[src/rtl/apb_pkg.sv]
// Shared definitions for the APB register-file slice.
//   apb_state_e  : APB slave transfer FSM states (IDLE, SETUP, ACCESS)
//   APB_ADDR_W   : default APB address width
//   APB_DATA_W   : default APB data width
//   APB_REG_NUM  : default number of registers in the bank
package apb_pkg;

  localparam int unsigned APB_ADDR_W  = 32;
  localparam int unsigned APB_DATA_W  = 32;
  localparam int unsigned APB_REG_NUM = 8;

  typedef enum logic [1:0] {
    IDLE   = 2'd0,
    SETUP  = 2'd1,
    ACCESS = 2'd2
  } apb_state_e;

endpackage

[src/rtl/apb_reg_bank.sv]
// Register array behind the APB slave.
//   clk, rst_n : clock, asynchronous active-low reset (clears every register)
//   we         : write enable, commits wdata into regs[widx] at the rising edge
//   widx/wdata : write index and data
//   ridx/rdata : combinational read port
module apb_reg_bank
  import apb_pkg::*;
#(
  parameter int unsigned DATA_W  = APB_DATA_W,
  parameter int unsigned REG_NUM = APB_REG_NUM,
  parameter int unsigned IDX_W   = 3
) (
  input  logic              clk,
  input  logic              rst_n,
  input  logic              we,
  input  logic [IDX_W-1:0]  widx,
  input  logic [DATA_W-1:0] wdata,
  input  logic [IDX_W-1:0]  ridx,
  output logic [DATA_W-1:0] rdata
);

  logic [DATA_W-1:0] regs [REG_NUM];

  always_ff @(posedge clk or negedge rst_n) begin
    if (!rst_n) begin
      for (int unsigned i = 0; i < REG_NUM; i++) begin
        regs[i] <= '0;
      end
    end else if (we && (32'(widx) < REG_NUM)) begin
      regs[widx] <= wdata;
    end
  end

  always_comb begin
    rdata = '0;
    if (32'(ridx) < REG_NUM) begin
      rdata = regs[ridx];
    end
  end

endmodule

[src/rtl/apb_slave_regfile.sv]
// APB slave exposing REG_NUM word registers starting at BASE_ADDR.
//   clk, rst_n      : clock, asynchronous active-low reset
//   psel, penable   : APB select / access-phase marker
//   pwrite          : 1 = write, 0 = read
//   paddr, pwdata   : byte address (bits [1:0] ignored), write data
//   prdata          : read data, nonzero only in the pready cycle of a read
//   pready          : one-cycle transfer completion, WAIT_CYCLES+1 ACCESS cycles after SETUP
//   pslverr         : out-of-range flag alongside pready when APB_SLVERR_EN is defined,
//                     otherwise tied to 0
module apb_slave_regfile
  import apb_pkg::*;
#(
  parameter int unsigned       ADDR_W      = APB_ADDR_W,
  parameter int unsigned       DATA_W      = APB_DATA_W,
  parameter int unsigned       REG_NUM     = APB_REG_NUM,
  parameter int unsigned       WAIT_CYCLES = 1,
  parameter logic [ADDR_W-1:0] BASE_ADDR   = '0
) (
  input  logic              clk,
  input  logic              rst_n,
  input  logic              psel,
  input  logic              penable,
  input  logic              pwrite,
  input  logic [ADDR_W-1:0] paddr,
  input  logic [DATA_W-1:0] pwdata,
  output logic [DATA_W-1:0] prdata,
  output logic              pready,
  output logic              pslverr
);

  localparam int unsigned IDX_W = (REG_NUM > 1) ? $clog2(REG_NUM) : 1;
  localparam int unsigned CNT_W = (WAIT_CYCLES > 0) ? $clog2(WAIT_CYCLES + 1) : 1;
  localparam logic [ADDR_W:0] SPAN = (ADDR_W + 1)'(4 * REG_NUM);

  apb_state_e        state_q, state_cur, state_d;
  logic [CNT_W-1:0]  cnt_q, cnt_d;
  logic [ADDR_W-1:0] addr_q, addr_d;
  logic              write_q, write_d;
  logic [DATA_W-1:0] wdata_q, wdata_d;
  logic              done;

  logic [ADDR_W-1:0] offset;
  logic              in_range;
  logic [IDX_W-1:0]  idx;
  logic [DATA_W-1:0] rdata;

  always_ff @(posedge clk or negedge rst_n) begin
    if (!rst_n) begin
      state_q <= IDLE;
      cnt_q   <= '0;
      addr_q  <= '0;
      write_q <= 1'b0;
      wdata_q <= '0;
    end else begin
      state_q <= state_d;
      cnt_q   <= cnt_d;
      addr_q  <= addr_d;
      write_q <= write_d;
      wdata_q <= wdata_d;
    end
  end

  // SETUP is the cycle in which the bus presents psel=1/penable=0 while the
  // FSM is otherwise idle, so it is resolved combinationally from IDLE and
  // never held in the state register. This lets a new setup phase directly
  // follow the pready cycle without losing a bus cycle.
  always_comb begin
    state_cur = state_q;
    if (state_q == IDLE && psel && !penable) begin
      state_cur = SETUP;
    end

    state_d = state_cur;
    cnt_d   = cnt_q;
    addr_d  = addr_q;
    write_d = write_q;
    wdata_d = wdata_q;
    done    = 1'b0;

    case (state_cur)
      IDLE: state_d = IDLE;
      SETUP: begin
        addr_d  = paddr;
        write_d = pwrite;
        wdata_d = pwdata;
        cnt_d   = CNT_W'(WAIT_CYCLES);
        state_d = ACCESS;
      end
      ACCESS: begin
        if (!psel) begin
          cnt_d   = '0;
          state_d = IDLE;
        end else if (cnt_q != '0) begin
          cnt_d = cnt_q - 1'b1;
        end else begin
          done    = 1'b1;
          state_d = IDLE;
        end
      end
      default: state_d = IDLE;
    endcase
  end

  assign offset   = addr_q - BASE_ADDR;
  assign in_range = (addr_q >= BASE_ADDR) && ({1'b0, offset} < SPAN);
  assign idx      = offset[IDX_W+1:2];

  apb_reg_bank #(
    .DATA_W  (DATA_W),
    .REG_NUM (REG_NUM),
    .IDX_W   (IDX_W)
  ) u_reg_bank (
    .clk   (clk),
    .rst_n (rst_n),
    .we    (done && write_q && in_range),
    .widx  (idx),
    .wdata (wdata_q),
    .ridx  (idx),
    .rdata (rdata)
  );

  assign pready = done;
  assign prdata = (done && !write_q && in_range) ? rdata : '0;

`ifdef APB_SLVERR_EN
  assign pslverr = done && !in_range;
`else
  assign pslverr = 1'b0;
`endif

endmodule

[config.mk]
export PLATFORM = asap7
export DESIGN_NAME = apb_slave_regfile
export DESIGN_NICKNAME = d
export VERILOG_FILES = /design/src/rtl/apb_pkg.sv /design/src/rtl/apb_reg_bank.sv /design/src/rtl/apb_slave_regfile.sv
export SDC_FILE = /design/constraint.sdc
export NUM_CORES = 1
export LEC_CHECK = 0
export BUFFER_PORTS_ARGS = -buffer_cell BUFx2_ASAP7_75t_R
export CAP_MARGIN = 20
export CORE_ASPECT_RATIO = 1.4
export CORE_MARGIN = 3
export CORE_UTILIZATION = 41
export CORNER = BC
export DETAILED_ROUTE_END_ITERATION = 10
export GPL_TIMING_DRIVEN = 0
export PLACE_DENSITY_LB_ADDON = 0.3
export SYNTH_ARGS = -nofsm -noshare
export SYNTH_HDL_FRONTEND = slang
export SYNTH_HIERARCHICAL = 1
export SYNTH_MINIMUM_KEEP_SIZE = 0
export SYNTH_SLANG_ARGS = --single-unit
[constraint.sdc]
# times in ps, capacitances in fF
create_clock -name clk -period 340 [get_ports clk]
set_input_delay 68 -clock clk [delete_from_list [all_inputs] [get_ports clk]]
set_output_delay 68 -clock clk [all_outputs]
set_load 2 [all_outputs]
==> flow_metrics.env, run 1 <==
export IMPL_status="complete, but fails checks"
export IMPL_violations="negative setup slack"
export IMPL_io_buffers=99
export IMPL_clk_latency_ps=69
export IMPL_fin_area_um2=277
export IMPL_slew_headroom_pct=5.49
export IMPL_wl_m3_um=3340
export IMPL_switching_power_uw=983
export IMPL_rsz0062_at_grt="true"
export IMPL_dp_hpwl_um=4580
export IMPL_top_layer="M5"
export IMPL_internal_power_uw=2140
export IMPL_grt_max_degree=115
export IMPL_initial_core_util_pct=41.4
export IMPL_gp_congestion=0.592
export IMPL_overflow=0
export IMPL_crit_type="flop to primary output"
export IMPL_fin_util_pct=47.9
export IMPL_crit_arrival_ps=290
export IMPL_end_kind="primary output"
export IMPL_fillers=2965
export IMPL_avgViaCountPerCell=7.47
export IMPL_seq_area_frac_synth_pct=50.7
export IMPL_cts_sinks=321
export IMPL_hold_buffers=0
export IMPL_cts_root_buf="BUFx8"
export IMPL_switching_share_pct=31.5
export IMPL_synth_flop_cell="DFFASRHQNx1"
export IMPL_cts_buffer_depth=3
export IMPL_avgSynthCellArea_um2=0.143
export IMPL_period_needed_ps=358
export IMPL_cts_buffers=17
export IMPL_core_um2=579
export IMPL_yosysWarningCount=33
export IMPL_clock_fmax_ghz=2.79
export IMPL_fp_dieH_um=34.6
export IMPL_place_inst=2310
export IMPL_num_vias=17500
export IMPL_worst_path_max_fanout=10
export IMPL_synth_cell_type_count=22
export IMPL_ir_worst_vdd_uv=8910
export IMPL_cts_tree="done"
export IMPL_totalPowerFinal_uw=3120
export IMPL_pwr_share_clk_pct=32.1
export IMPL_multi_input_area_um2=96.1
export IMPL_firstDrtPassIters=4
export IMPL_synth_common_cells="DFFASRHQNx1, AO21x1, NOR2x1"
export IMPL_yosysMostFrequentCell="DFFASRHQNx1"
export IMPL_num_rows=105
export IMPL_p_per_area_nw_per_um2=11300
export IMPL_instances_no_fill=2344
export IMPL_start_kind="flop"
export IMPL_max_cap_violations=0
export IMPL_fin_skew_ps=7.69
export IMPL_dr_wl_m4_um=807
export IMPL_final_layout_size_suffix_gt1_share_pct=20.9
export IMPL_io_pins=103
export IMPL_grt_first_pass_wirelength_um=9380
export IMPL_wirelength_um=6420
export IMPL_seq_area_um2=122
export IMPL_tightest_slew_ps=302
export IMPL_required_ps=272
export IMPL_ant_nets=0
export IMPL_drc_errors=0
export IMPL_synthTopCellsByArea="DFFASRHQNx1, AO21x1, NOR2x1"
export IMPL_holdWs_ps=15.7
export IMPL_dpl_cell_area_um2=268
export IMPL_synth_area_um2=240
export IMPL_ys_seq_elements=321
export IMPL_track_usage_pct=8.15
export IMPL_avgRoutedWirePerCell_um=2.74
export IMPL_p_seq_share_pct=41.8
export IMPL_drt_m2_wl_um=2160
export IMPL_netlist_area_leader_share_pct=50.7
export IMPL_fin_crit_sh_pct=105
export IMPL_synthToLayoutAreaGrowth_pct=15.5
export IMPL_power_leakage_uw=0.153
export IMPL_yosys_area_top_type="DFFASRHQNx1"
export IMPL_grt_pass1_vias=15600
export IMPL_drv_slew=0
export IMPL_h_tree_depth=1
export IMPL_clkSlewWorstSetupHoldPaths_ps=16
export IMPL_layout_nets=2193
export IMPL_hold_viol=0
export IMPL_hp_class="primary input to asynchronous set/reset pin"
export IMPL_dieArea_um2=915
export IMPL_detail_route_iter0_violations=409
export IMPL_comb_power_share_pct=26.1
export IMPL_setup_ws_ps=-18.4
export IMPL_die_w_um=26.4
export IMPL_ys_async_sr_fraction_pct=100
export IMPL_diodes=0
export IMPL_setup_viol=32
export IMPL_synthCells=1680
power by group through the flow:
stage	clock, uW	combinational, uW	sequential, uW
6_report	1000	814	1310
5_1_grt	1040	840	1310
4_1_cts	1000	806	1300
3_5_place_dp	0	767	1330
3_3_place_gp	0	760	1370
2_1_floorplan	0	593	1330
logic make-up after synthesis:
group	count (synthesis)	synth area share (%)
AOI/OAI and AO/OA	450	18.0
buffers and inverters	339	9.23
DFF	321	50.7
other	3	0.0547
and+or+nand+nor	567	22.0
flip-flops by register name, indices dropped and copies added (netlist names):
register	flops
state_q	1
u_reg_bank/regs	256
addr_q	30
wdata_q	32
cnt_q	1
write_q	1
final cells by class:
type	instances	share of cell area, %
inverters	199	3.17
repair buffers	107	3.39
flip-flops and latches	321	43.9
well taps	210	2.21
clock inverters	3	0.105
tie cells	322	5.08
clock buffers	26	2.24
multi-input cells	1017	34.7
plain buffers	139	5.22
worst max-delay path: stages, from the launching register on:
cell         delay (ps)
DFFASRHQNx1          46
INVx3                17
BUFx6f               21
BUFx12f              17
NAND2x1               7
OA211x2              28
OR4x1                25
AND2x2               16
AND5x1               18
BUFx3                14
per-layer routing:
| layer | GRT usage (%) | up-vias |
|---|---|---|
| M4 | 2.63 | 80 |
| M7 | 0 | - |
| M5 | 1.13 | 0 |
| M3 | 17.9 | 1260 |
| M2 | 17.6 | 9998 |
| M1 | - | 6173 |
| M6 | 0 | 0 |
path summary, 6_finish.rpt:
check	startpoint	endpoint	slack, ps	cells after the start
min reg2reg	wdata_q[22]$_DFFE_PN0P_	wdata_q[22]$_DFFE_PN0P_	44	1
max reg2reg	state_q[1]$_DFF_PN0_	u_reg_bank/regs[22]$_DFFE_PN0P_	48	7
max	addr_q[3]$_DFFE_PN0P_	prdata[25]	-18	9
min in group clk	penable	state_q[1]$_DFF_PN0_	18	3
max in group asynchronous	rst_n	u_reg_bank/regs[147]$_DFFE_PN0P_	147	2
min	rst_n	u_reg_bank/regs[25]$_DFFE_PN0P_	16	1
metrics by stage:
step | setup WS, ps | TNS (ps)
after floorplan | 67.4 | 0
after global placement | -160 | -44850
after detailed placement | 25.2 | 0
after CTS | -17.3 | -444
after global routing | -23.8 | -642
final | -18.4 | -461
timing repair:
action                                  CTS  global route
endpoints found under the setup margin   32            32
pin swaps                                 4             2
gates cloned                              2             0
resized for setup                        84             7
setup buffers                             4             0
cell usage in the layout (no fill, tap or decap), types with 33 or more instances in the layout:
cell type,instances
TIEHIx1,321
BUFx2,133
OA211x2,128
BUFx3,75
AND5x1,33
DFFASRHQNx1,321
INVx1,195
AND4x1,73
NAND2x1,128
NOR2x1,257
AO21x1,319
No activity file was read; power rests on OpenSTA's default activity.
==> run 2, diff against run 1 <==
==> constraint.sdc (replaced) <==
# times in ps, capacitances in fF
create_clock -name clk -period 340 [get_ports clk]
set_input_delay 34 -clock clk [delete_from_list [all_inputs] [get_ports clk]]
set_output_delay 34 -clock clk [all_outputs]
set_load 2 [all_outputs]
==> run 2 against run 1 <==
- fmax is 7.1% higher
- critical path type unchanged
- first-iteration DRC count is 12% higher
- count of clock-buffer cells in the layout stayed put
- routed wire length is 1.8% higher
- sequential power hardly changed
- register-to-register slack hardly changed
- critical path depth stayed put
- final area is 2.7% higher
- flip-flop and latch count stayed put
- the run now ends clean
- die area stayed put
- largest power group unchanged
==> flow_metrics.env, run 2 (synthesized netlist as in run 1, its figures left out) <==
export IMPL_reg_largest_list="u_reg_bank/regs (256), wdata_q (32), addr_q (30)"
export IMPL_gp_congestion=0.592
export IMPL_tightest_slew_ps=315
export IMPL_end_kind="primary output"
export IMPL_track_usage_pct=8.30
export IMPL_wirelength_um=6530
export IMPL_dieArea_um2=915
export IMPL_ir_worst_vdd_uv=8920
export IMPL_fin_crit_sh_pct=98.4
export IMPL_fin_skew_ps=8.10
export IMPL_hp_class="primary input to flop"
export IMPL_crit_path_max_incr_delay_ps=43
export IMPL_h_tree_depth=1
export IMPL_slew_headroom_pct=1.42
export IMPL_drc_errors=0
export IMPL_fp_dieH_um=34.6
export IMPL_synthToLayoutAreaGrowth_pct=18.7
export IMPL_power_leakage_uw=0.156
export IMPL_fin_area_um2=285
export IMPL_io_pins=103
export IMPL_clkSlewWorstSetupHoldPaths_ps=18
export IMPL_cts_root_buf="BUFx8"
export IMPL_avgRoutedWirePerCell_um=2.64
export IMPL_detail_route_iter0_violations=458
export IMPL_num_vias=18000
export IMPL_crit_family="simple AND/OR/NAND/NOR gates"
export IMPL_cts_sinks=321
export IMPL_path_buf_inv=4
export IMPL_avgViaCountPerCell=7.27
export IMPL_largest_reg_flops=256
export IMPL_die_w_um=26.4
export IMPL_grt_max_degree=115
export IMPL_dp_hpwl_um=4580
export IMPL_final_cell_mix="DFFASRHQNx1, TIEHIx1, AO21x1"
export IMPL_totalPowerFinal_uw=3130
export IMPL_overflow=0
export IMPL_layout_nets=2319
export IMPL_crit_arrival_ps=300
export IMPL_clock_fmax_ghz=2.99
export IMPL_cts_buffers=17
export IMPL_ant_nets=0
export IMPL_required_ps=306
export IMPL_num_rows=105
export IMPL_firstDrtPassIters=4
export IMPL_p_per_area_nw_per_um2=11000
export IMPL_largest_register="u_reg_bank/regs"
export IMPL_grt_first_pass_wirelength_um=9600
export IMPL_rsz0062_at_grt="false"
export IMPL_crit_top_cell="AND2x2"
export IMPL_crit_type="flop to primary output"
export IMPL_setup_viol=0
export IMPL_start_kind="flop"
export IMPL_cts_buffer_depth=3
export IMPL_instances_no_fill=2470
export IMPL_cts_tree="done"
export IMPL_cp_cell_sequence="INVx2 -> INVx1 -> AND2x2 -> BUFx3 -> OA211x2 -> OR4x1 -> AND2x2 -> AND5x1 -> BUFx2"
export IMPL_worst_path_max_fanout=10
export IMPL_final_layout_size_suffix_gt1_share_pct=25.3
export IMPL_cp_slowest_cell="DFFASRHQNx1"
export IMPL_period_needed_ps=334
export IMPL_io_buffers=99
export IMPL_diodes=0
export IMPL_initial_core_util_pct=41.4
export IMPL_hold_viol=0
export IMPL_max_cap_violations=0
export IMPL_drv_slew=0
export IMPL_clk_latency_ps=69
export IMPL_status="complete, no violations"
export IMPL_dpl_cell_area_um2=268
export IMPL_timing_setup_tns_ps=0
export IMPL_core_um2=579
export IMPL_place_inst=2310
export IMPL_grt_pass1_vias=16200
run 2: cell count changes in the layout (fill, tap and decap cells not counted):
cell	previous run	this run
AND2x2	32	34
AND2x4	2	0
BUFx12f	13	10
BUFx2	133	298
BUFx3	75	50
BUFx4f	15	9
BUFx6f	12	7
INVx1	195	196
INVx3	4	3
run 2: cell type report:
cell class,count,area [um2]
fillers,2912,294
flip-flops and latches,321,122
multi-input cells,1017,96.0
repair buffers,232,17.8
tie cells,322,14.1
plain buffers,140,13.7
inverters,199,8.76
clock buffers,26,6.20
well taps,210,6.12
clock inverters,3,0.292
run 2: final timing paths:
kind | depth (start not counted) | startpoint | end | slack (ps)
min | 4 | pwdata[3] | wdata_q[3]$_DFFE_PN0P_ | 0.1
min reg2reg | 1 | wdata_q[22]$_DFFE_PN0P_ | wdata_q[22]$_DFFE_PN0P_ | 44
min in group asynchronous | 3 | rst_n | u_reg_bank/regs[60]$_DFFE_PN0P_ | 13
max in group asynchronous | 4 | rst_n | u_reg_bank/regs[211]$_DFFE_PN0P_ | 176
max reg2reg | 7 | state_q[1]$_DFF_PN0_ | u_reg_bank/regs[22]$_DFFE_PN0P_ | 46
max | 9 | addr_q[2]$_DFFE_PN0P_ | prdata[16] | 6
run 2: timing repair:
item	in CTS	in global routing
setup buffers	1	4
hold endpoints to repair	157	0
resized for setup	14	7
cloned	0	0
hold buffers	126	0
endpoints found under the setup margin	32	24
run 2: stage by stage:
stage               setup slack [ps]  util, %  hold slack [ps]
floorplan                       91.5        -             17.1
global placement                -126     46.2             45.5
detailed placement              54.7     46.3             45.1
CTS                             1.57     49.1            0.746
global route                    1.13     49.2             1.32
finish                          5.52     49.2            0.103
run 2: per-layer routing:
layer / routed length (um) / GRT usage, % / share of wire (%) / up-vias
M2: 2180 / 17.9 / 33 / 10200
M3: 3440 / 18.6 / 53 / 1252
M6: 0 / 0 / 0 / 0
M4: 785 / 2.41 / 12 / 84
M7: 0 / 0 / 0 / -
M1: - / - / - / 6425
M5: 119 / 1.14 / 1.8 / 0
run 2: tightest hold or removal path, stage by stage:
cell    delay, ps
BUFx2          10
BUFx2          13
AND4x1         12
AO21x1         12
run 2: report_power, final:
part | internal (uW) | total, uW | switching (uW)
clock | 508 | 1000 | 493
combinational | 358 | 822 | 464
sequential | 1280 | 1300 | 27.9
==> run 3, diff against run 2 <==
- RECOVER_POWER: unset -> 100
==> run 3 against run 2 <==
- largest cell class unchanged
- clock power is essentially flat
- die area unchanged
- worst setup slack better by 0.12 ps
- via count is 1.2% higher
- the run now ends with max-capacitance violations, max-slew violations unresolved
- flip-flop and latch count did not move
- largest power group unchanged
- first-iteration DRC count is 6.1% higher
- sequential power barely moved
- non-clock buffer count is the same
==> flow_metrics.env, run 3 (synthesized netlist as in run 1, its figures left out) <==
export IMPL_p_per_area_nw_per_um2=11000
export IMPL_clk_latency_ps=69
export IMPL_status="complete, but fails checks"
export IMPL_r2r_start="state_q[1]$_DFF_PN0_"
export IMPL_setup_ws_ps=5.64
export IMPL_max_cap_violations=2
export IMPL_crit_arrival_ps=300
export IMPL_cts_buffer_depth=3
export IMPL_initial_core_util_pct=41.4
export IMPL_avgViaCountPerCell=7.36
export IMPL_drv_slew=230
export IMPL_avgRoutedWirePerCell_um=2.65
export IMPL_dieArea_um2=915
export IMPL_slew_headroom_pct=-35.3
export IMPL_reg_largest_list="u_reg_bank/regs (256), wdata_q (32), addr_q (30)"
export IMPL_grt_pass1_vias=16200
export IMPL_layout_nets=2319
export IMPL_clkSlewWorstSetupHoldPaths_ps=17
export IMPL_ant_nets=0
export IMPL_reg2reg_slack_ps=33
export IMPL_fp_dieH_um=34.6
export IMPL_largest_register="u_reg_bank/regs"
export IMPL_drt_m2_wl_um=2170
export IMPL_grt_max_degree=115
export IMPL_cts_tree="done"
export IMPL_min_to="wdata_q[3]$_DFFE_PN0P_"
export IMPL_h_tree_depth=1
export IMPL_tightest_slew_ps=433
export IMPL_dpl_cell_area_um2=268
export IMPL_start_kind="flop"
export IMPL_io_pins=103
export IMPL_track_usage_pct=8.30
export IMPL_hp_class="primary input to flop"
export IMPL_gp_congestion=0.592
export IMPL_num_rows=105
export IMPL_layout_commonest_cell="BUFx2"
export IMPL_firstDrtPassIters=4
export IMPL_dp_hpwl_um=4580
export IMPL_reg2reg_depth=8
export IMPL_num_vias=18200
export IMPL_fin_crit_sh_pct=98.3
export IMPL_largest_reg_flops=256
export IMPL_crit_type="flop to primary output"
export IMPL_required_ps=306
export IMPL_timing_setup_tns_ps=0
export IMPL_ir_worst_vdd_uv=8990
export IMPL_period_needed_ps=334
export IMPL_worst_path_max_fanout=10
export IMPL_dp_slack_ps=54.7
export IMPL_synthToLayoutAreaGrowth_pct=18.1
export IMPL_end_kind="primary output"
export IMPL_core_um2=579
export IMPL_wirelength_um=6540
export IMPL_cts_buffers=17
export IMPL_drc_errors=0
export IMPL_holdCritStartpoint="pwdata[3]"
export IMPL_fin_skew_ps=7.89
export IMPL_top_layer="M5"
export IMPL_wl_m3_um=3450
export IMPL_final_cell_mix="BUFx2, DFFASRHQNx1, TIEHIx1"
export IMPL_grt_first_pass_wirelength_um=9600
export IMPL_min_path_cells=4
export IMPL_cts_root_buf="BUFx8"
export IMPL_clock_fmax_ghz=2.99
export IMPL_setup_viol=0
export IMPL_hold_viol=0
export IMPL_detail_route_iter0_violations=486
export IMPL_overflow=0
export IMPL_dr_wl_m4_um=793
export IMPL_die_w_um=26.4
export IMPL_power_leakage_uw=0.154
export IMPL_violations="max-capacitance violations, max-slew violations"
export IMPL_r2r_end="u_reg_bank/regs[86]$_DFFE_PN0P_"
export IMPL_rsz0062_at_grt="false"
export IMPL_diodes=0
export IMPL_fin_area_um2=283
export IMPL_final_layout_size_suffix_gt1_share_pct=25.3
export IMPL_cts_sinks=321
export IMPL_io_buffers=99
-- run 3: cell count changes in the layout (fill, tap and decap cells not counted) --
cell | before | now
BUFx8 | 6 | 5
BUFx4f | 9 | 6
BUFx24 | 2 | 0
BUFx2 | 298 | 324
BUFx3 | 50 | 30
-- run 3: metal layers --
layer / vias to the layer above / GRT usage [%]
M7: - / 0
M6: 0 / 0
M5: 0 / 1.14
M4: 90 / 2.41
M3: 1317 / 18.6
M2: 10300 / 17.9
M1: 6425 / -
-- run 3: worst max-delay path, stage by stage (launching register included) --
cell         delay [ps]
DFFASRHQNx1          43
INVx2                16
INVx1                15
AND2x2               24
BUFx3                21
OA211x2              29
OR4x1                29
AND2x2               17
AND5x1               18
BUFx2                16
-- run 3: final cells by class --
class	count	area, um2
Fill cell	2941	295
Sequential cell	321	122
Multi-Input combinational cell	1017	96.0
Timing Repair Buffer	232	17.0
Tie cell	322	14.1
Buffer	140	13.2
Inverter	199	8.76
Clock buffer	26	6.20
Tap cell	210	6.12
Clock inverter	3	0.292
-- run 3: repair_timing --
item / CTS / global route
gates resized for setup: 14 / 7
hold buffers: 126 / 0
hold endpoints to repair: 157 / 0
setup buffers: 1 / 4
setup endpoints to repair: 32 / 24
pin swaps: 0 / 0
-- run 3: how the worst max path moves through the flow --
stage                                start                          endpoint  depth (start not counted)
floorplan           addr_q[20]$_DFFE_PN0P_   u_reg_bank/regs[10]$_DFFE_PN0P_                          8
global placement                     rst_n  u_reg_bank/regs[179]$_DFFE_PN0P_                          1
detailed placement    state_q[1]$_DFF_PN0_    u_reg_bank/regs[9]$_DFFE_PN0P_                          8
CTS                  addr_q[4]$_DFFE_PN0P_                        prdata[16]                          8
global route         addr_q[2]$_DFFE_PN0P_                        prdata[12]                          9
finish               addr_q[2]$_DFFE_PN0P_                        prdata[16]                          9
-- run 3: power breakdown --
group | switching (uW) | internal, uW | leakage (uW) | total [uW]
Sequential | 28.0 | 1280 | 0.0408 | 1310
Combinational | 465 | 354 | 0.107 | 819
Clock | 492 | 508 | 0.00623 | 1000
-- run 3: metrics by stage --
step	util (%)	hold WS (ps)	total power (uW)	instances
after floorplan	-	17.1	1920	1999
after global placement	46.2	45.5	2130	2308
after detailed placement	46.3	45.1	2100	2310
after CTS	49.1	0.746	3110	2466
after global routing	49.0	1.32	3200	2470
final	49.0	0.634	3130	2470
